Note: the PDK is modified. The flow below ran on IHP SG13G2 with a modified .lib file, in which the cells' delays, pin capacitances and power were randomly rescaled. The results are therefore not those of the original IHP SG13G2. The other PDK files (.lef, .gds, wire RC) are unchanged.

--- config.mk ---
export PLATFORM = ihp-sg13g2
export DESIGN_NAME = pong_game_controller_flat
export DESIGN_NICKNAME = d
export VERILOG_FILES = /design/src/rtl/pong_game_controller_if.sv /design/src/rtl/pong_game_controller.sv /design/src/flat_wrapper.sv
export SDC_FILE = /design/constraint.sdc
export NUM_CORES = 1
export LEC_CHECK = 0
export ABC_AREA = 1
export BUFFER_PORTS_ARGS = -buffer_cell sg13g2_buf_2
export CAP_MARGIN = 20
export CORE_ASPECT_RATIO = 1.1
export CORE_MARGIN = 22
export CORE_UTILIZATION = 57
export DETAILED_ROUTE_END_ITERATION = 8
export HOLD_SLACK_MARGIN = 0.06
export LIB_FILES = /design/modified/sg13g2_stdcell_typ_1p20V_25C.lib
export PLACE_DENSITY = 0.81
export SLEW_MARGIN = 10
export SYNTH_ARGS = -nofsm -noshare
export SYNTH_HDL_FRONTEND = slang
export SYNTH_SLANG_ARGS = --single-unit
--- constraint.sdc ---
create_clock -name i_CLK -period 1.3 [get_ports i_CLK]
set_input_delay 0.065 -clock i_CLK [delete_from_list [all_inputs] [get_ports i_CLK]]
set_output_delay 0.065 -clock i_CLK [all_outputs]
set_load 0.005 [all_outputs]
--- src/rtl/pong_game_controller_if.sv ---
// Control/status bundle between the Pong game-flow sequencer and its surroundings.
interface pong_game_controller_if;
    logic       tick;
    logic       key_valid;
    logic [7:0] key_byte;
    logic       p1_scored;
    logic       p2_scored;
    logic       ball_en;
    logic       ball_reset;
    logic       serve_dir;
    logic       paddles_en;
    logic [3:0] p1_score;
    logic [3:0] p2_score;
    logic [1:0] winner;
    logic [2:0] state;

    modport master (
        output tick, key_valid, key_byte, p1_scored, p2_scored,
        input  ball_en, ball_reset, serve_dir, paddles_en, p1_score, p2_score, winner, state
    );

    modport slave (
        input  tick, key_valid, key_byte, p1_scored, p2_scored,
        output ball_en, ball_reset, serve_dir, paddles_en, p1_score, p2_score, winner, state
    );
endinterface

--- src/rtl/pong_game_controller.sv ---
// Pong game-flow sequencer: keys/ticks/score pulses in, registered Moore control out, 1-cycle latency.
// No backpressure; optional pause state enabled by defining PONG_PAUSE_EN.
module pong_game_controller #(
    parameter int WIN_SCORE   = 7,
    parameter int SERVE_TICKS = 60,
    parameter int POINT_TICKS = 90,
    parameter int START_KEY   = 32,
    parameter int PAUSE_KEY   = 112
) (
    input  logic                   i_CLK,
    input  logic                   i_RST,
    pong_game_controller_if.slave  bus
);
    typedef enum logic [2:0] {
        ST_IDLE  = 3'd0,
        ST_SERVE = 3'd1,
        ST_PLAY  = 3'd2,
        ST_POINT = 3'd3,
        ST_OVER  = 3'd4,
        ST_PAUSE = 3'd5
    } state_t;

    localparam int MAX_TICKS = (SERVE_TICKS > POINT_TICKS) ? SERVE_TICKS : POINT_TICKS;
    localparam int CNT_W     = (MAX_TICKS > 1) ? $clog2(MAX_TICKS + 1) : 1;

`ifdef PONG_PAUSE_EN
    localparam bit PAUSE_EN = 1'b1;
`else
    localparam bit PAUSE_EN = 1'b0;
`endif

    state_t           state_q, state_nx;
    logic [CNT_W-1:0] cnt_q, cnt_nx;
    logic [3:0]       p1_q, p1_nx;
    logic [3:0]       p2_q, p2_nx;
    logic [1:0]       winner_q, winner_nx;
    logic             serve_dir_q, serve_dir_nx;
    logic             ball_en_q, ball_reset_q, paddles_en_q;

    logic key_start;
    logic key_pause;
    logic p1_only;
    logic p2_only;
    logic [3:0] p1_inc;
    logic [3:0] p2_inc;

    assign key_start = bus.key_valid && (bus.key_byte == 8'(START_KEY));
    assign key_pause = bus.key_valid && (bus.key_byte == 8'(PAUSE_KEY)) && PAUSE_EN;
    assign p1_only   = bus.p1_scored && !bus.p2_scored;
    assign p2_only   = bus.p2_scored && !bus.p1_scored;
    assign p1_inc    = p1_q + 4'd1;
    assign p2_inc    = p2_q + 4'd1;

    always_comb begin
        state_nx     = state_q;
        cnt_nx       = cnt_q;
        p1_nx        = p1_q;
        p2_nx        = p2_q;
        winner_nx    = winner_q;
        serve_dir_nx = serve_dir_q;
        case (state_q)
            ST_IDLE, ST_OVER: begin
                if (key_start) begin
                    state_nx  = ST_SERVE;
                    cnt_nx    = CNT_W'(SERVE_TICKS);
                    p1_nx     = 4'd0;
                    p2_nx     = 4'd0;
                    winner_nx = 2'd0;
                end
            end
            ST_SERVE: begin
                if (cnt_q == '0) begin
                    state_nx = ST_PLAY;
                end else if (bus.tick) begin
                    cnt_nx = cnt_q - CNT_W'(1);
                end
            end
            ST_POINT: begin
                if (cnt_q == '0) begin
                    state_nx = ST_SERVE;
                    cnt_nx   = CNT_W'(SERVE_TICKS);
                end else if (bus.tick) begin
                    cnt_nx = cnt_q - CNT_W'(1);
                end
            end
            ST_PLAY: begin
                // Scoring has priority over a pause key arriving in the same cycle.
                if (p1_only) begin
                    p1_nx        = p1_inc;
                    serve_dir_nx = 1'b1;
                    if (p1_inc == 4'(WIN_SCORE)) begin
                        state_nx  = ST_OVER;
                        winner_nx = 2'd1;
                    end else begin
                        state_nx = ST_POINT;
                        cnt_nx   = CNT_W'(POINT_TICKS);
                    end
                end else if (p2_only) begin
                    p2_nx        = p2_inc;
                    serve_dir_nx = 1'b0;
                    if (p2_inc == 4'(WIN_SCORE)) begin
                        state_nx  = ST_OVER;
                        winner_nx = 2'd2;
                    end else begin
                        state_nx = ST_POINT;
                        cnt_nx   = CNT_W'(POINT_TICKS);
                    end
                end else if (bus.p1_scored && bus.p2_scored) begin
                    state_nx = ST_POINT;
                    cnt_nx   = CNT_W'(POINT_TICKS);
                end else if (key_pause) begin
                    state_nx = ST_PAUSE;
                end
            end
            ST_PAUSE: begin
                if (key_pause) begin
                    state_nx = ST_PLAY;
                end
            end
            default: begin
                state_nx = ST_IDLE;
            end
        endcase
    end

    // Control outputs decode the next state so they move on the same edge as state_q.
    always_ff @(posedge i_CLK) begin
        if (i_RST) begin
            state_q      <= ST_IDLE;
            cnt_q        <= '0;
            p1_q         <= 4'd0;
            p2_q         <= 4'd0;
            winner_q     <= 2'd0;
            serve_dir_q  <= 1'b0;
            ball_en_q    <= 1'b0;
            ball_reset_q <= 1'b1;
            paddles_en_q <= 1'b0;
        end else begin
            state_q      <= state_nx;
            cnt_q        <= cnt_nx;
            p1_q         <= p1_nx;
            p2_q         <= p2_nx;
            winner_q     <= winner_nx;
            serve_dir_q  <= serve_dir_nx;
            ball_en_q    <= (state_nx == ST_PLAY);
            ball_reset_q <= (state_nx == ST_IDLE) || (state_nx == ST_SERVE) || (state_nx == ST_OVER);
            paddles_en_q <= (state_nx == ST_SERVE) || (state_nx == ST_PLAY);
        end
    end

    assign bus.state      = state_q;
    assign bus.p1_score   = p1_q;
    assign bus.p2_score   = p2_q;
    assign bus.winner     = winner_q;
    assign bus.serve_dir  = serve_dir_q;
    assign bus.ball_en    = ball_en_q;
    assign bus.ball_reset = ball_reset_q;
    assign bus.paddles_en = paddles_en_q;
endmodule
--- src/flat_wrapper.sv ---
// flat-port wrapper written by rule: the top's interface ports become plain ports
module pong_game_controller_flat 
#(
    parameter int WIN_SCORE   = 7,
    parameter int SERVE_TICKS = 60,
    parameter int POINT_TICKS = 90,
    parameter int START_KEY   = 32,
    parameter int PAUSE_KEY   = 112
)
  (i_CLK, i_RST, bus_tick, bus_key_valid, bus_key_byte, bus_p1_scored, bus_p2_scored, bus_ball_en, bus_ball_reset, bus_serve_dir, bus_paddles_en, bus_p1_score, bus_p2_score, bus_winner, bus_state);
  pong_game_controller_if bus_i ();
  input  logic i_CLK;
  input  logic i_RST;
  input wire logic [$bits(bus_i.tick)-1:0] bus_tick;
  input wire logic [$bits(bus_i.key_valid)-1:0] bus_key_valid;
  input wire logic [$bits(bus_i.key_byte)-1:0] bus_key_byte;
  input wire logic [$bits(bus_i.p1_scored)-1:0] bus_p1_scored;
  input wire logic [$bits(bus_i.p2_scored)-1:0] bus_p2_scored;
  output wire logic [$bits(bus_i.ball_en)-1:0] bus_ball_en;
  output wire logic [$bits(bus_i.ball_reset)-1:0] bus_ball_reset;
  output wire logic [$bits(bus_i.serve_dir)-1:0] bus_serve_dir;
  output wire logic [$bits(bus_i.paddles_en)-1:0] bus_paddles_en;
  output wire logic [$bits(bus_i.p1_score)-1:0] bus_p1_score;
  output wire logic [$bits(bus_i.p2_score)-1:0] bus_p2_score;
  output wire logic [$bits(bus_i.winner)-1:0] bus_winner;
  output wire logic [$bits(bus_i.state)-1:0] bus_state;
  assign bus_i.tick = bus_tick;
  assign bus_i.key_valid = bus_key_valid;
  assign bus_i.key_byte = bus_key_byte;
  assign bus_i.p1_scored = bus_p1_scored;
  assign bus_i.p2_scored = bus_p2_scored;
  assign bus_ball_en = bus_i.ball_en;
  assign bus_ball_reset = bus_i.ball_reset;
  assign bus_serve_dir = bus_i.serve_dir;
  assign bus_paddles_en = bus_i.paddles_en;
  assign bus_p1_score = bus_i.p1_score;
  assign bus_p2_score = bus_i.p2_score;
  assign bus_winner = bus_i.winner;
  assign bus_state = bus_i.state;
  pong_game_controller #(.WIN_SCORE(WIN_SCORE), .SERVE_TICKS(SERVE_TICKS), .POINT_TICKS(POINT_TICKS), .START_KEY(START_KEY), .PAUSE_KEY(PAUSE_KEY)) u_core (.i_CLK(i_CLK), .i_RST(i_RST), .bus(bus_i));
endmodule
--- ihp-sg13g2_excerpts/config.mk ---
# From ihp-sg13g2/config.mk (excerpt)
# A value set with ?= is a default, which the design's own settings replace.
export DONT_USE_CELLS += \
sg13g2_lgcp_1 \
sg13g2_sighold \
sg13g2_slgcp_1 \
sg13g2_dfrbp_2
export IO_PLACER_V ?= Metal2
export IO_PLACER_H ?= Metal3
export MIN_ROUTING_LAYER    ?= Metal2
export MAX_ROUTING_LAYER    ?= Metal5
--- ihp-sg13g2_excerpts/tech.lef ---
# From ihp-sg13g2/lef/sg13g2_tech.lef (excerpt)
LAYER Metal1
  TYPE ROUTING ;
  DIRECTION HORIZONTAL ;
  PITCH 0.42 ;
  WIDTH 0.16 ;
END Metal1
LAYER Metal2
  TYPE ROUTING ;
  DIRECTION VERTICAL ;
  PITCH 0.48 ;
  WIDTH 0.20 ;
END Metal2
LAYER Metal3
  TYPE ROUTING ;
  DIRECTION HORIZONTAL ;
  PITCH 0.42 ;
  WIDTH 0.20 ;
END Metal3
LAYER Metal4
  TYPE ROUTING ;
  DIRECTION VERTICAL ;
  PITCH 0.48 ;
  WIDTH 0.20 ;
END Metal4
LAYER Metal5
  TYPE ROUTING ;
  DIRECTION HORIZONTAL ;
  PITCH 0.42 ;
  WIDTH 0.20 ;
END Metal5
# From ihp-sg13g2/lef/sg13g2_stdcell.lef (excerpt)
SITE CoreSite
  CLASS CORE ;
  SIZE 0.48 BY 3.78 ;
END CoreSite
--- ihp-sg13g2_excerpts/setRC.tcl ---
# From ihp-sg13g2/setRC.tcl (excerpt)
# kohm/um and pF/um, for estimates until the routed wires are extracted.
set_layer_rc -layer Metal2 -resistance 2.53519E-03 -capacitance 1.69121E-04
set_layer_rc -layer Metal3 -resistance 1.54329E-03 -capacitance 1.82832E-04
set_layer_rc -layer Metal4 -resistance 6.31424E-04 -capacitance 1.66454E-04
set_layer_rc -layer Metal5 -resistance 6.84051E-04 -capacitance 8.57431E-05
set_wire_rc -signal -resistance 2.07259E-03 -capacitance 1.73072E-04
set_wire_rc -clock -resistance 2.48603E-03 -capacitance 1.44812E-04
--- ihp-sg13g2_excerpts/modified/cells.lib ---
/* modified .lib (not the original values) */
/* An excerpt, not the whole library; the values are the modified ones that the flow read. It holds,
   for a selection of cell families, the type with the most total area after synthesis of run 1. It
   also covers part of the worst setup path after synthesis of run 1. Delay tables are given for
   some arcs of that path, cut to the rows and columns near its slews and loads. Further tables are
   examples, with their first few index points only. Everything else is left out. */
/* /design/modified/sg13g2_stdcell_typ_1p20V_25C.lib (modified) */
library (sg13g2_stdcell_typ_1p20V_25C) {
  delay_model : table_lookup;
  capacitive_load_unit (1,pf);
  leakage_power_unit : "1pW";
  time_unit : "1ns";
  voltage_unit : "1V";
  input_threshold_pct_fall : 50;
  input_threshold_pct_rise : 50;
  nom_voltage : 1.2;
  output_threshold_pct_fall : 50;
  output_threshold_pct_rise : 50;
  slew_lower_threshold_pct_fall : 20;
  slew_lower_threshold_pct_rise : 20;
  slew_upper_threshold_pct_fall : 80;
  slew_upper_threshold_pct_rise : 80;
  power_lut_template (POWER_7x7ds1) {
    variable_1 : input_transition_time;
    variable_2 : total_output_net_capacitance;
  }
  lu_table_template (TIMING_DELAY_7x7ds1) {
    variable_1 : input_net_transition;
    variable_2 : total_output_net_capacitance;
  }
  power_lut_template (passive_POWER_7x1ds1) {
    variable_1 : input_transition_time;
  }
  cell (sg13g2_a21oi_1) {
    area : 9.072;
    cell_leakage_power : 210.638;
    pin (Y) {
      direction : "output";
      function : "!((A1*A2)+B1)";
      max_capacitance : 0.3;
      timing () {
        related_pin : "A2";
        timing_sense : negative_unate;
        timing_type : combinational;
        cell_rise (TIMING_DELAY_7x7ds1) {
          index_1 ("0.0186, 0.0966, 0.174");
          index_2 ("0.001, 0.0234, 0.039");
          values ( \
            "0.0467037, 0.158483, 0.235278", \
            "0.0706558, 0.186691, 0.263606", \
            "0.0851156, 0.210355, 0.28801" \
          );
        }
      }
      internal_power () {
        related_pin : "B1";
        rise_power (POWER_7x7ds1) {
          index_1 ("0.0186, 0.0966");
          index_2 ("0.001, 0.0234");
          values ( \
            "0.0029985, 0.00359676", \
            "0.00291902, 0.00326401" \
          );
        }
      }
    }
    pin (A1) {
      direction : "input";
      capacitance : 0.00268239;
    }
    pin (A2) {
      direction : "input";
      capacitance : 0.00271405;
    }
    pin (B1) {
      direction : "input";
      capacitance : 0.00256168;
    }
  }
  cell (sg13g2_and2_1) {
    area : 9.072;
    cell_leakage_power : 174.765;
    pin (X) {
      direction : "output";
      function : "(A*B)";
      max_capacitance : 0.3;
      timing () {
        related_pin : "A";
        timing_sense : positive_unate;
        timing_type : combinational;
        cell_rise (TIMING_DELAY_7x7ds1) {
          index_1 ("0.0186, 0.0966");
          index_2 ("0.001, 0.0234, 0.039");
          values ( \
            "0.0629826, 0.128328, 0.169846", \
            "0.0935628, 0.159833, 0.201278" \
          );
        }
      }
    }
    pin (A) {
      direction : "input";
      capacitance : 0.00254256;
    }
    pin (B) {
      direction : "input";
      capacitance : 0.00253612;
    }
  }
  cell (sg13g2_buf_8) {
    area : 23.5872;
    cell_leakage_power : 1655.53;
    pin (X) {
      direction : "output";
      function : "A";
      max_capacitance : 2.4;
      timing () {
        related_pin : "A";
        timing_sense : positive_unate;
        timing_type : combinational;
        cell_rise (TIMING_DELAY_7x7ds1) {
          index_1 ("0.0186, 0.0966, 0.174");
          index_2 ("0.001, 0.1872");
          values ( \
            "0.0592226, 0.136434", \
            "0.0992992, 0.177757", \
            "0.125373, 0.205911" \
          );
        }
      }
    }
    pin (A) {
      direction : "input";
      capacitance : 0.00779486;
    }
  }
  cell (sg13g2_dfrbpq_1) {
    area : 48.9888;
    cell_leakage_power : 602.409;
    pin (Q) {
      direction : "output";
      function : "IQ";
      max_capacitance : 0.3;
      timing () {
        related_pin : "CLK";
        timing_sense : non_unate;
        timing_type : rising_edge;
        cell_rise (TIMING_DELAY_7x7ds1) {
          index_1 ("0.0186, 0.0966");
          index_2 ("0.0234, 0.039");
          values ( \
            "0.283592, 0.339036", \
            "0.332419, 0.388012" \
          );
        }
      }
    }
    pin (CLK) {
      direction : "input";
      capacitance : 0.00254811;
      internal_power () {
        rise_power (passive_POWER_7x1ds1) {
          index_1 ("0.0186, 0.0966");
          values ( \
            "0.00916884, 0.00884821" \
          );
        }
      }
    }
    pin (D) {
      direction : "input";
      capacitance : 0.00130605;
    }
    pin (RESET_B) {
      direction : "input";
      capacitance : 0.00467973;
    }
    ff (IQ,IQN) {
      clear : "RESET_B'";
      clocked_on : "CLK";
      next_state : "D";
    }
  }
  cell (sg13g2_inv_1) {
    area : 5.4432;
    cell_leakage_power : 112.146;
    pin (Y) {
      direction : "output";
      function : "!(A)";
      max_capacitance : 0.3;
    }
    pin (A) {
      direction : "input";
      capacitance : 0.00329757;
    }
  }
  cell (sg13g2_inv_2) {
    area : 7.2576;
    pin (Y) {
      direction : "output";
      function : "!(A)";
      max_capacitance : 0.6;
      timing () {
        related_pin : "A";
        timing_sense : negative_unate;
        timing_type : combinational;
        cell_fall (TIMING_DELAY_7x7ds1) {
          index_1 ("0.174, 0.3294");
          index_2 ("0.001, 0.0468, 0.078");
          values ( \
            "0.0459696, 0.161773, 0.209305", \
            "0.0577081, 0.216007, 0.277144" \
          );
        }
      }
    }
    pin (A) {
      direction : "input";
      capacitance : 0.00652611;
    }
  }
  cell (sg13g2_nand2_1) {
    area : 7.2576;
    cell_leakage_power : 94.2449;
    pin (Y) {
      direction : "output";
      function : "!(A*B)";
      max_capacitance : 0.3;
    }
    pin (A) {
      direction : "input";
      capacitance : 0.00239532;
    }
    pin (B) {
      direction : "input";
      capacitance : 0.00247184;
    }
  }
  cell (sg13g2_nand2_2) {
    area : 10.8864;
    pin (Y) {
      direction : "output";
      function : "!(A*B)";
      max_capacitance : 0.6;
      timing () {
        related_pin : "A";
        timing_sense : negative_unate;
        timing_type : combinational;
        cell_rise (TIMING_DELAY_7x7ds1) {
          index_1 ("0.0186, 0.0966");
          index_2 ("0.001, 0.0468, 0.078");
          values ( \
            "0.0231026, 0.0979632, 0.146975", \
            "0.0440382, 0.146168, 0.19688" \
          );
        }
      }
    }
    pin (A) {
      direction : "input";
      capacitance : 0.00464104;
    }
    pin (B) {
      direction : "input";
      capacitance : 0.0047419;
    }
  }
  cell (sg13g2_nor2_1) {
    area : 7.2576;
    cell_leakage_power : 200.675;
    pin (Y) {
      direction : "output";
      function : "!(A+B)";
      max_capacitance : 0.3;
      internal_power () {
        related_pin : "B";
        rise_power (POWER_7x7ds1) {
          index_1 ("0.0186, 0.0966, 0.174");
          index_2 ("0.001, 0.0234");
          values ( \
            "0.00184645, 0.0021918", \
            "0.00177749, 0.00198243", \
            "0.00190487, 0.00196415" \
          );
        }
      }
    }
    pin (A) {
      direction : "input";
      capacitance : 0.00328393;
    }
    pin (B) {
      direction : "input";
      capacitance : 0.00315258;
    }
  }
  cell (sg13g2_nor2b_1) {
    area : 9.072;
    pin (Y) {
      direction : "output";
      function : "!(A+!B_N)";
      max_capacitance : 0.3;
      timing () {
        related_pin : "B_N";
        timing_sense : positive_unate;
        timing_type : combinational;
        cell_rise (TIMING_DELAY_7x7ds1) {
          index_1 ("0.0186, 0.0966");
          index_2 ("0.001, 0.0234, 0.039");
          values ( \
            "0.0589503, 0.166623, 0.240255", \
            "0.0864518, 0.194328, 0.268186" \
          );
        }
      }
    }
    pin (A) {
      direction : "input";
      capacitance : 0.00315736;
    }
    pin (B_N) {
      direction : "input";
      capacitance : 0.0024472;
    }
  }
  cell (sg13g2_o21ai_1) {
    area : 9.072;
    cell_leakage_power : 219.087;
    pin (Y) {
      direction : "output";
      function : "!((A1+A2)*B1)";
      max_capacitance : 0.3;
      timing () {
        related_pin : "A1";
        timing_sense : negative_unate;
        timing_type : combinational;
        cell_rise (TIMING_DELAY_7x7ds1) {
          index_1 ("0.0186, 0.0966");
          index_2 ("0.001, 0.0234");
          values ( \
            "0.0935781, 0.313078", \
            "0.133488, 0.358445" \
          );
        }
      }
    }
    pin (A1) {
      direction : "input";
      capacitance : 0.00289953;
    }
    pin (A2) {
      direction : "input";
      capacitance : 0.00287292;
    }
    pin (B1) {
      direction : "input";
      capacitance : 0.00276028;
    }
  }
  cell (sg13g2_tiehi) {
    area : 7.2576;
    cell_leakage_power : 81.8732;
    pin (L_HI) {
      direction : "output";
      function : "1";
    }
  }
  cell (sg13g2_xnor2_1) {
    area : 14.5152;
    cell_leakage_power : 297.994;
    pin (Y) {
      direction : "output";
      function : "!(A^B)";
      max_capacitance : 0.3;
      timing () {
        related_pin : "A";
        timing_sense : non_unate;
        timing_type : combinational;
        cell_rise (TIMING_DELAY_7x7ds1) {
          index_1 ("0.0186, 0.0966, 0.174");
          index_2 ("0.001, 0.0234");
          values ( \
            "0.0679951, 0.233019", \
            "0.102422, 0.273229", \
            "0.123809, 0.307959" \
          );
        }
      }
    }
    pin (A) {
      direction : "input";
      capacitance : 0.00477852;
    }
    pin (B) {
      direction : "input";
      capacitance : 0.00432506;
    }
  }
}
The following results are with the modified .lib, not the original.
# The excerpt's cells in the synthesized netlist of run 1
# synth_cell_usage
cell_type	count	total_area_um2
dfrbpq_1	24	1175.7
nor2_1	68	493.5
a21oi_1	28	254.0
nand2_1	25	181.4
nor2b_1	20	181.4
inv_1	32	174.2
xnor2_1	4	58.1
nand2_2	4	43.5
buf_8	1	23.6
inv_2	3	21.8
and2_1	1	9.1
o21ai_1	1	9.1
tiehi	1	7.3
types not in the excerpt (10)	36	375.6
total	248	3008.3

# Slew, load and delay along the worst setup path after synthesis of run 1
# Ideal clock, no wire load.
# synth_path_start
path_type	register to register
launch_clk_at_ns	0.0000
# synth_arcs
cell_type	arc	edges	input_slew_ns	fanout	load_pF	cell_delay_ns
dfrbpq_1	CLK to Q	rise to rise	0.0000	7	0.0332	0.3068
inv_4	A to Y	rise to fall	0.1823	3	0.0115	0.0571
nor3_2	C to Y	fall to rise	0.0422	9	0.0304	0.1537
inv_2	A to Y	rise to fall	0.1855	4	0.0150	0.0833
nor2_2	B to Y	fall to rise	0.0603	4	0.0131	0.0680
nand2_2	A to Y	rise to fall	0.0635	2	0.0070	0.0616
nand2_2	A to Y	fall to rise	0.0466	1	0.0032	0.0348
nor2_1	A to Y	rise to fall	0.0364	2	0.0054	0.0345
a21oi_1	A2 to Y	fall to rise	0.0280	1	0.0025	0.0570
nor2b_1	B_N to Y	rise to rise	0.0418	1	0.0013	0.0686
# synth_capture
t_arrival_ns	0.9253
t_required_ns	1.1492
path_slack_ns	0.2239

The following results are with the modified .lib, not the original.
==> results.md, run 1 <==
* Status: finished clean
* RR Endpoint: u_core.bus.paddles_en$_SDFF_PP0_
* DP Wirelength at 4400 um
* Total CTS buffers at 5
* CP max FO at 5
* Final weighted congestion in routability-driven placement at 0.494
* Max-fanout violation count at 0
* Synth warnings at 1
* Most frequent CP cell: nor2_1
* Crit path capture type: flip-flop
* Reg2reg setup slack at 0.12 ns
* CTS tree: built
* Tcrit/Tclk final at 0.909
* Power, Total at 0.00143 W
* NumNets Final at 328
* Sequential share of power at 0.630
* DRT Wirelength at 5230 um
* Synth Register Bits at 24
* DRC violations left at 0
* Port buffer count at 30
* Worst hold stages at 6
* DR WL/cell at 16.8 um
* P_sw at 0.000338 W
* DIE AREA at 13600 um^2
* Antenna violations before repair at 0
* Sequential share of the synthesized area at 0.391
* FF-to-FF Start: u_core.cnt_q[1]$_SDFFE_PP0P_
* Final Hold Fails at 0
* GR Util All Layers at 0.0565
* Reg2reg path depth at 9
* Int Power at 0.00109 W
* Final Max Tran Viols at 0
* Place WS at 0.0750 ns
* Combinational power share at 0.190
* Hold worst-path end: u_core.bus.state[2]$_SDFF_PP0_
* Slew HR at 0.923
* Via/cell ratio at 5.15
* Worst Path Arrival at 1.23 ns
* Row cnt at 19
* Antenna viol nets, final at 0
* Area Growth Syn to Fin at 18.7%
* Vias in the first global route at 1590
* Min-Delay Path Class: input port to flip-flop
* Switching Share at 0.237
* CORE AREA at 4960 um^2
* H-tree depth at 2
* Cells after DPL at 306
* Tap cells at 0
* First-pass GRT wire length at 8660 um
* Ant diodes at 0
* Metal3 routed wirelength at 2040 um
* Commonest cells after routing, fill and taps aside: 67 x nor2_1, 32 x inv_1, 31 x buf_2
* Width of the die at 113 um
* Avg Cell Area, Syn at 12.1 um^2
* Cell Pwr Density at 400 nW/um^2
* Largest net degree at the start of global routing at 9
* Synth Cell Area at 3010 um^2
* Clock-pin slew on the worst setup and hold paths at 0.04 ns
* Maximum vdd drop at 4.32 mV
* WL Metal4 at 149 um
* CP peak stage delay at 0.27 ns
* Final Skew at 0.00699 ns
* Max Cap Violations at 0
* Starting Density at 0.606
* Total clock sinks at 24
* Unique masters post-synth at 23
* Footprint of the multi-input gates at 1600 um^2
* Worst Max-Slew Pin Slew at 0.193 ns
* Clock Power Share at 0.180
* Clk Latency, worst-skew pair at 0.20 ns
* Leak pwr at 154 nW
* HP Start: bus_p2_scored
* First-pass iteration count of the detailed router at 5
* Share of layout cells above drive strength 1 at 0.183
* Startpoint types: flip-flop
* Iter 0 DRT Violations at 85
* DP Area at 3470 um^2
* Kind of critical path: flip-flop to flip-flop
* Ports at 31
* Die height at 120 um
* Fmax at 0.846 GHz
* Worst EP required at 1.35 ns
* Ordered cell list for the critical path: nor2_1, nand2_1, nor2_1, nor2_1, nor3_1, nand2_1, nor2_1, nand2_2, nand2_1
* Critical-path top delay cell: dfrbpq_1
* Setup violations, final at 0
* Primary FF master, synth: dfrbpq_1
* Register Area at 1180 um^2
* Fin cells at 312
* Clock buffer depth at 2
* Vias after detailed routing at 1608
* Post-route worst setup slack at 0.118 ns
* Fill count at 281
* Post-CTS Setup Inserts at 0
* GRT overflow at 0
* Final Instance Area at 3570 um^2
* Wl on Metal2 at 3050 um
* Minimum clock period at 1.18 ns
* Syn Inst Count at 248
* Commonest non-fill, non-tap cell in the layout: nor2_1
* Root buffer cell: buf_4
-- state kept, by name (all words and copies together), names as in the netlist --
signal and cells:
u_core.bus.paddles_en 1, u_core.bus.winner 2, u_core.bus.p2_score 4, u_core.bus.p1_score 4
u_core.bus.ball_en 1, u_core.bus.state 3, u_core.bus.serve_dir 1, u_core.cnt_q 7
u_core.bus.ball_reset 1
-- layout make-up --
cell class	count	share of cell area
clock buffers	5	0.0203
flip-flops and latches	24	0.330
inverters	36	0.0579
tie cells	24	0.0488
multi-input cells	185	0.448
repair buffers	38	0.0955
-- worst max-delay path: cells and delay by family, from the launching register on --
kind / cells / cell delay (ns)
and+or+nand+nor: 9 / 0.76
DFF: 1 / 0.27
-- stage by stage --
step | utilization | hold WS, ns | TNS [ns]
floorplan | - | 0.131 | 0
global placement | 0.699 | 0.267 | 0
detailed placement | 0.699 | 0.261 | 0
CTS | 0.717 | 0.192 | 0
global route | 0.719 | 0.213 | -0.00115
finish | 0.719 | 0.202 | 0
-- routing by layer --
layer,up-vias,part of all wire,global-route usage
Metal5,-,0,0
Metal3,27,0.39,0.0800
Metal2,683,0.58,0.153
Metal4,0,0.028,0.00287
Metal1,898,-,-
-- power by group through the flow --
stage / Clock, W / Sequential [W] / Combinational (W)
after floorplan: 0 / 0.000907 / 0.000196
after global placement: 0 / 0.000910 / 0.000263
after detailed placement: 0 / 0.000911 / 0.000265
after CTS: 0.000269 / 0.000899 / 0.000266
after global routing: 0.000293 / 0.000904 / 0.000306
final: 0.000256 / 0.000900 / 0.000271
-- worst max-delay path by stage --
stage / slack [ns] / cells past startpoint / to / startpoint
after floorplan: 0.22 / 9 / u_core.cnt_q[6]$_SDFFE_PP0P_ / u_core.bus.state[1]$_SDFF_PP0_
after global placement: 0.05 / 8 / u_core.bus.paddles_en$_SDFF_PP0_ / u_core.bus.state[0]$_SDFF_PP0_
after detailed placement: 0.08 / 8 / u_core.bus.paddles_en$_SDFF_PP0_ / u_core.bus.state[0]$_SDFF_PP0_
after CTS: 0.04 / 8 / u_core.bus.paddles_en$_SDFF_PP0_ / u_core.bus.state[0]$_SDFF_PP0_
after global routing: -0.001 / 9 / u_core.bus.paddles_en$_SDFF_PP0_ / u_core.cnt_q[1]$_SDFFE_PP0P_
final: 0.12 / 9 / u_core.bus.paddles_en$_SDFF_PP0_ / u_core.cnt_q[1]$_SDFFE_PP0P_
-- logic make-up (layout without fill, tap and decap cells) --
kind of cell,after synthesis,in the layout,synth area share
AO/OA/AOI/OAI,31,31,0.0971
XOR/XNOR,4,4,0.0193
buffers and inverters,38,79,0.0790
flip-flops,24,24,0.391
other,1,24,0.00241
AND/OR/NAND/NOR,150,150,0.411
-- synth_stat cells (2+ instances only) --
| master | instances | area (um^2) |
|---|---|---|
| inv_2 | 3 | 21.8 |
| nor2_1 | 68 | 494 |
| dfrbpq_1 | 24 | 1180 |
| xnor2_1 | 4 | 58.1 |
| nand2b_1 | 3 | 27.2 |
| nand2_1 | 25 | 181 |
| a21oi_1 | 28 | 254 |
| nor2b_1 | 20 | 181 |
| a21oi_2 | 2 | 29.0 |
| nand2_2 | 4 | 43.5 |
| nor3_2 | 3 | 49.0 |
| inv_1 | 32 | 174 |
| nor2_2 | 4 | 43.5 |
| nor3_1 | 18 | 163 |
| nand3_1 | 2 | 18.1 |
-- repair_timing --
item | CTS | global route
hold buffers | 1 | 0
setup endpoints to repair | 0 | 8
gates resized for setup | 0 | 3
hold endpoints to repair | 1 | 0
Power figures use the tool's default switching activity.
==> run 2: changes to the inputs <==
--- a/config.mk
+++ b/config.mk
@@ -6,15 +6,15 @@
 export NUM_CORES = 1
 export LEC_CHECK = 0
 export ABC_AREA = 1
-export BUFFER_PORTS_ARGS = -buffer_cell sg13g2_buf_2
 export CAP_MARGIN = 20
 export CORE_ASPECT_RATIO = 1.1
 export CORE_MARGIN = 22
-export CORE_UTILIZATION = 57
+export CORE_UTILIZATION = 60
 export DETAILED_ROUTE_END_ITERATION = 8
+export DONT_BUFFER_PORTS = 1
 export HOLD_SLACK_MARGIN = 0.06
 export LIB_FILES = /design/modified/sg13g2_stdcell_typ_1p20V_25C.lib
-export PLACE_DENSITY = 0.81
+export PLACE_DENSITY = 0.78
 export SLEW_MARGIN = 10
 export SYNTH_ARGS = -nofsm -noshare
 export SYNTH_HDL_FRONTEND = slang
The following results are with the modified .lib, not the original.
==> results.md, run 2 (synthesis results as in run 1) <==
* Antenna violations before repair at 0
* Via/cell ratio at 5.34
* Slew HR at 0.905
* Tap cells at 0
* DRC violations left at 0
* NumNets Final at 303
* Vias in the first global route at 1434
* Vias after detailed routing at 1533
* Row cnt at 19
* Worst Path Arrival at 1.21 ns
* Largest Register: u_core.cnt_q
* CTS tree: built
* Clk Latency, worst-skew pair at 0.20 ns
* DR WL/cell at 18.5 um
* Final Instance Area at 3340 um^2
* Die height at 118 um
* Minimum clock period at 1.16 ns
* Worst EP required at 1.35 ns
* Power, Total at 0.00142 W
* Setup TNS at 0 ns
* Commonest non-fill, non-tap cell in the layout: nor2_1
* Min-Delay Path Class: input port to flip-flop
* Ant diodes at 0
* GR Util All Layers at 0.0574
* Worst Max-Slew Pin Slew at 0.239 ns
* Area Growth Syn to Fin at 10.9%
* Port buffer count at 0
* Antenna viol nets, final at 0
* Fill count at 270
* CP max FO at 5
* Share of layout cells above drive strength 1 at 0.0976
* DRT Wirelength at 5320 um
* Setup violations, final at 0
* Ports at 31
* Max-fanout violation count at 0
* Final core utilization at 0.691
* Starting Density at 0.623
* Largest register FFs at 7
* H-tree depth at 2
* Kind of critical path: flip-flop to flip-flop
* Leak pwr at 157 nW
* DIE AREA at 13200 um^2
* Width of the die at 112 um
* Root buffer cell: buf_4
* Final Skew at 0.00649 ns
* Status: finished clean
* First-pass iteration count of the detailed router at 4
* Startpoint types: flip-flop
* Final Max Tran Viols at 0
* Fmax at 0.863 GHz
* Cell Pwr Density at 426 nW/um^2
* RSZ-0062 raised after global routing: no
* DP Area at 3210 um^2
* Maximum vdd drop at 5.43 mV
* Clock-pin slew on the worst setup and hold paths at 0.05 ns
* Iter 0 DRT Violations at 115
* Final Hold Fails at 0
* Largest net degree at the start of global routing at 23
* Max Cap Violations at 0
* DP Wirelength at 4270 um
* Crit path capture type: flip-flop
* Final weighted congestion in routability-driven placement at 0.490
* Post-CTS Setup Inserts at 0
* Clock buffer depth at 2
* Total clock sinks at 24
* GRT overflow at 0
* Commonest cells after routing, fill and taps aside: 67 x nor2_1, 31 x inv_1, 28 x a21oi_1
* Total CTS buffers at 5
* First-pass GRT wire length at 8500 um
* Tcrit/Tclk final at 0.891
* CORE AREA at 4830 um^2
[run 2: cell types whose count changed in the layout (fill, tap and decap cells not counted)]
cell | previous run | this run
inv_2 | 3 | 4
dfrbpq_2 | 1 | 2
inv_1 | 32 | 31
buf_2 | 31 | 0
dfrbpq_1 | 23 | 22
buf_1 | 6 | 12
[run 2: power by group]
| part | switching (W) | total [W] | internal [W] |
|---|---|---|---|
| Clock | 0.000151 | 0.000262 | 0.000111 |
| Combinational | 0.000167 | 0.000259 | 0.0000916 |
| Sequential | 0.0000239 | 0.000900 | 0.000876 |
| Total | 0.000342 | 0.00142 | 0.00108 |
[run 2: cell type report]
type / count / area [um^2] / share of cell area
Inverter: 36 / 209 / 0.0625
Tie cell: 24 / 174 / 0.0522
Clock buffer: 5 / 72.6 / 0.0218
Timing Repair Buffer: 13 / 103 / 0.0310
Multi-Input combinational cell: 185 / 1600 / 0.479
Sequential cell: 24 / 1180 / 0.353
[run 2: per-stage QoR]
| step | hold slack [ns] | std cells | worst slack [ns] |
|---|---|---|---|
| after floorplan | 0.131 | 271 | 0.224 |
| after global placement | 0.138 | 278 | 0.0660 |
| after detailed placement | 0.137 | 278 | 0.0667 |
| after CTS | 0.119 | 284 | 0.0225 |
| after global routing | 0.145 | 287 | 0.0175 |
| final | 0.119 | 287 | 0.141 |
[run 2: repair_timing]
action,in CTS,in global routing
hold buffers,1,0
hold endpoints to repair,24,0
resized for setup,0,5
setup endpoints to repair,0,10
[run 2: final timing paths]
check	start	to	slack, ns	cells past startpoint
worst max-delay path	u_core.cnt_q[0]$_SDFFE_PP0P_	u_core.bus.paddles_en$_SDFF_PP0_	0.14	9
worst max register to register	u_core.cnt_q[0]$_SDFFE_PP0P_	u_core.bus.paddles_en$_SDFF_PP0_	0.14	9
worst min register to register	u_core.cnt_q[2]$_SDFFE_PP0P_	u_core.cnt_q[2]$_SDFFE_PP0P_	0.37	2
worst min-delay path	bus_p1_scored	u_core.bus.p2_score[1]$_SDFFE_PP0P_	0.12	5
[run 2: routing by layer]
metal	part of all wire	routed length, um	track usage
Metal2	0.59	3150	0.162
Metal4	0.020	108	0
Metal5	0	0	0
Metal3	0.39	2050	0.0782
[run 2: critical path, cell delays in order, from the launching register on]
cell and delay, ns:
dfrbpq_1 0.28, nor2_1 0.06, nand2_1 0.14, nor2_2 0.11
nor2_1 0.04, nor3_1 0.07, nand2_1 0.07, nor2_1 0.10
nand2_2 0.08, nand2_1 0.04
==> run 3: changes to the inputs <==
--- a/config.mk
+++ b/config.mk
@@ -14,7 +14,7 @@
 export DONT_BUFFER_PORTS = 1
 export HOLD_SLACK_MARGIN = 0.06
 export LIB_FILES = /design/modified/sg13g2_stdcell_typ_1p20V_25C.lib
-export PLACE_DENSITY = 0.78
+export PLACE_DENSITY = 0.77
 export SLEW_MARGIN = 10
 export SYNTH_ARGS = -nofsm -noshare
 export SYNTH_HDL_FRONTEND = slang
The following results are with the modified .lib, not the original.
==> results.md, run 3 (synthesis results as in run 1) <==
* Max Cap Violations at 0
* Leak pwr at 158 nW
* Worst EP required at 1.35 ns
* CP delay by family, top: simple AND/OR/NAND/NOR gates
* FF-to-FF Start: u_core.cnt_q[1]$_SDFFE_PP0P_
* Root buffer cell: buf_4
* DRT Wirelength at 5490 um
* Startpoint types: flip-flop
* Worst Path Arrival at 1.26 ns
* Antenna violations before repair at 0
* Fmax at 0.829 GHz
* Ordered cell list for the critical path: nor2_1, nand2_1, nor2_2, nor2_1, nor3_1, nand2_1, nor2_1, nand2_2, nand2_1
* Commonest cells after routing, fill and taps aside: 67 x nor2_1, 32 x inv_1, 28 x a21oi_1
* RSZ-0062 raised after global routing: no
* Worst Max-Slew Pin Slew at 0.234 ns
* Final weighted congestion in routability-driven placement at 0.485
* HP Start: bus_p1_scored
* GRT overflow at 0
* Antenna viol nets, final at 0
* Kind of critical path: flip-flop to flip-flop
* Width of the die at 112 um
* Iter 0 DRT Violations at 85
* Port buffer count at 0
* GR Util All Layers at 0.0600
* DR WL/cell at 19.1 um
* Total CTS buffers at 5
* H-tree depth at 2
* Total clock sinks at 24
* Share of layout cells above drive strength 1 at 0.0976
* Worst hold stages at 5
* RR Endpoint: u_core.bus.paddles_en$_SDFF_PP0_
* Metal3 routed wirelength at 1980 um
* Wl on Metal2 at 3280 um
* CP peak stage delay at 0.28 ns
* Slew HR at 0.907
* Fin cells at 287
* Clk Latency, worst-skew pair at 0.20 ns
* Vias in the first global route at 1445
* Critical-path top delay cell: dfrbpq_1
* Tcrit/Tclk final at 0.927
* Reg2reg path depth at 9
* Setup TNS at 0 ns
* Tap cells at 0
* Largest net degree at the start of global routing at 23
* Hold slack at 0.117 ns
* Commonest non-fill, non-tap cell in the layout: nor2_1
* Cell Pwr Density at 424 nW/um^2
* Clock-pin slew on the worst setup and hold paths at 0.05 ns
* Starting Density at 0.623
* Status: finished clean
* Cells after DPL at 277
* Setup violations, final at 0
* Final Max Tran Viols at 0
* Min-Delay Path Class: input port to flip-flop
* Area Growth Syn to Fin at 11.6%
* First-pass iteration count of the detailed router at 4
* Vias after detailed routing at 1524
* DIE AREA at 13200 um^2
* First-pass GRT wire length at 8780 um
* Ports at 31
* CORE AREA at 4830 um^2
* CTS tree: built
* NumNets Final at 303
* Die height at 118 um
* Max-fanout violation count at 0
* Hold worst-path end: u_core.bus.p2_score[1]$_SDFFE_PP0P_
* DRC violations left at 0
* Reg2reg setup slack at 0.09 ns
* Crit path buf inv count at 0
* Maximum vdd drop at 4.59 mV
* Ant diodes at 0
* WL Metal4 at 213 um
* Final Hold Fails at 0
* Row cnt at 19
* Via/cell ratio at 5.31
* Clock buffer depth at 2
* CP max FO at 5
* DP Wirelength at 4430 um
* Largest Register: u_core.cnt_q
* Minimum clock period at 1.21 ns
* Final Skew at 0.00401 ns
* Crit path capture type: flip-flop
* Largest register FFs at 7
-- run 3: stage by stage --
step / worst slack, ns / power (W) / utilization / instance area [um^2]
after floorplan: 0.224 / 0.00110 / - / 3180
after global placement: 0.119 / 0.00115 / 0.665 / 3210
after detailed placement: 0.102 / 0.00115 / 0.665 / 3210
after CTS: 0.0624 / 0.00142 / 0.683 / 3300
after global routing: 0.00423 / 0.00149 / 0.695 / 3360
final: 0.0943 / 0.00142 / 0.695 / 3360
-- run 3: worst max path at each step --
stage,startpoint,slack (ns),end,cells past startpoint
after floorplan,u_core.bus.state[1]$_SDFF_PP0_,0.22,u_core.cnt_q[6]$_SDFFE_PP0P_,9
after global placement,u_core.bus.state[1]$_SDFF_PP0_,0.12,u_core.bus.paddles_en$_SDFF_PP0_,9
after detailed placement,u_core.bus.state[1]$_SDFF_PP0_,0.10,u_core.bus.paddles_en$_SDFF_PP0_,9
after CTS,u_core.bus.state[1]$_SDFF_PP0_,0.06,u_core.bus.paddles_en$_SDFF_PP0_,9
after global routing,u_core.bus.state[0]$_SDFF_PP0_,0.004,u_core.bus.paddles_en$_SDFF_PP0_,9
final,u_core.cnt_q[1]$_SDFFE_PP0P_,0.09,u_core.bus.paddles_en$_SDFF_PP0_,9
-- run 3: report_power, final --
group	internal, W	switching, W
Sequential	0.000876	0.0000265
Clock	0.000110	0.000144
Combinational	0.0000961	0.000169
-- run 3: area by class of cell --
type / count / area, um^2
multi-input cells: 185 / 1600
clock buffers: 5 / 72.6
inverters: 36 / 207
fillers: 268 / 1470
repair buffers: 13 / 127
flip-flops and latches: 24 / 1180
tie cells: 24 / 174
-- run 3: what timing repair did --
action	CTS	global route
hold endpoints to repair	24	0
setup buffers	0	1
resized for setup	0	3
endpoints found under the setup margin	0	9
hold buffers	1	0
-- run 3: routing by layer --
layer	up-vias	track usage	part of all wire
Metal1	843	-	-
Metal2	645	0.180	0.60
Metal3	34	0.0738	0.36
Metal4	2	0	0.039
Metal5	-	0	0.0022
-- run 3: worst reg2reg max path, delay by kind of cell (launching register included) --
kind	cells	stage delay, ns
flip-flops	1	0.28
AND/OR/NAND/NOR	9	0.78
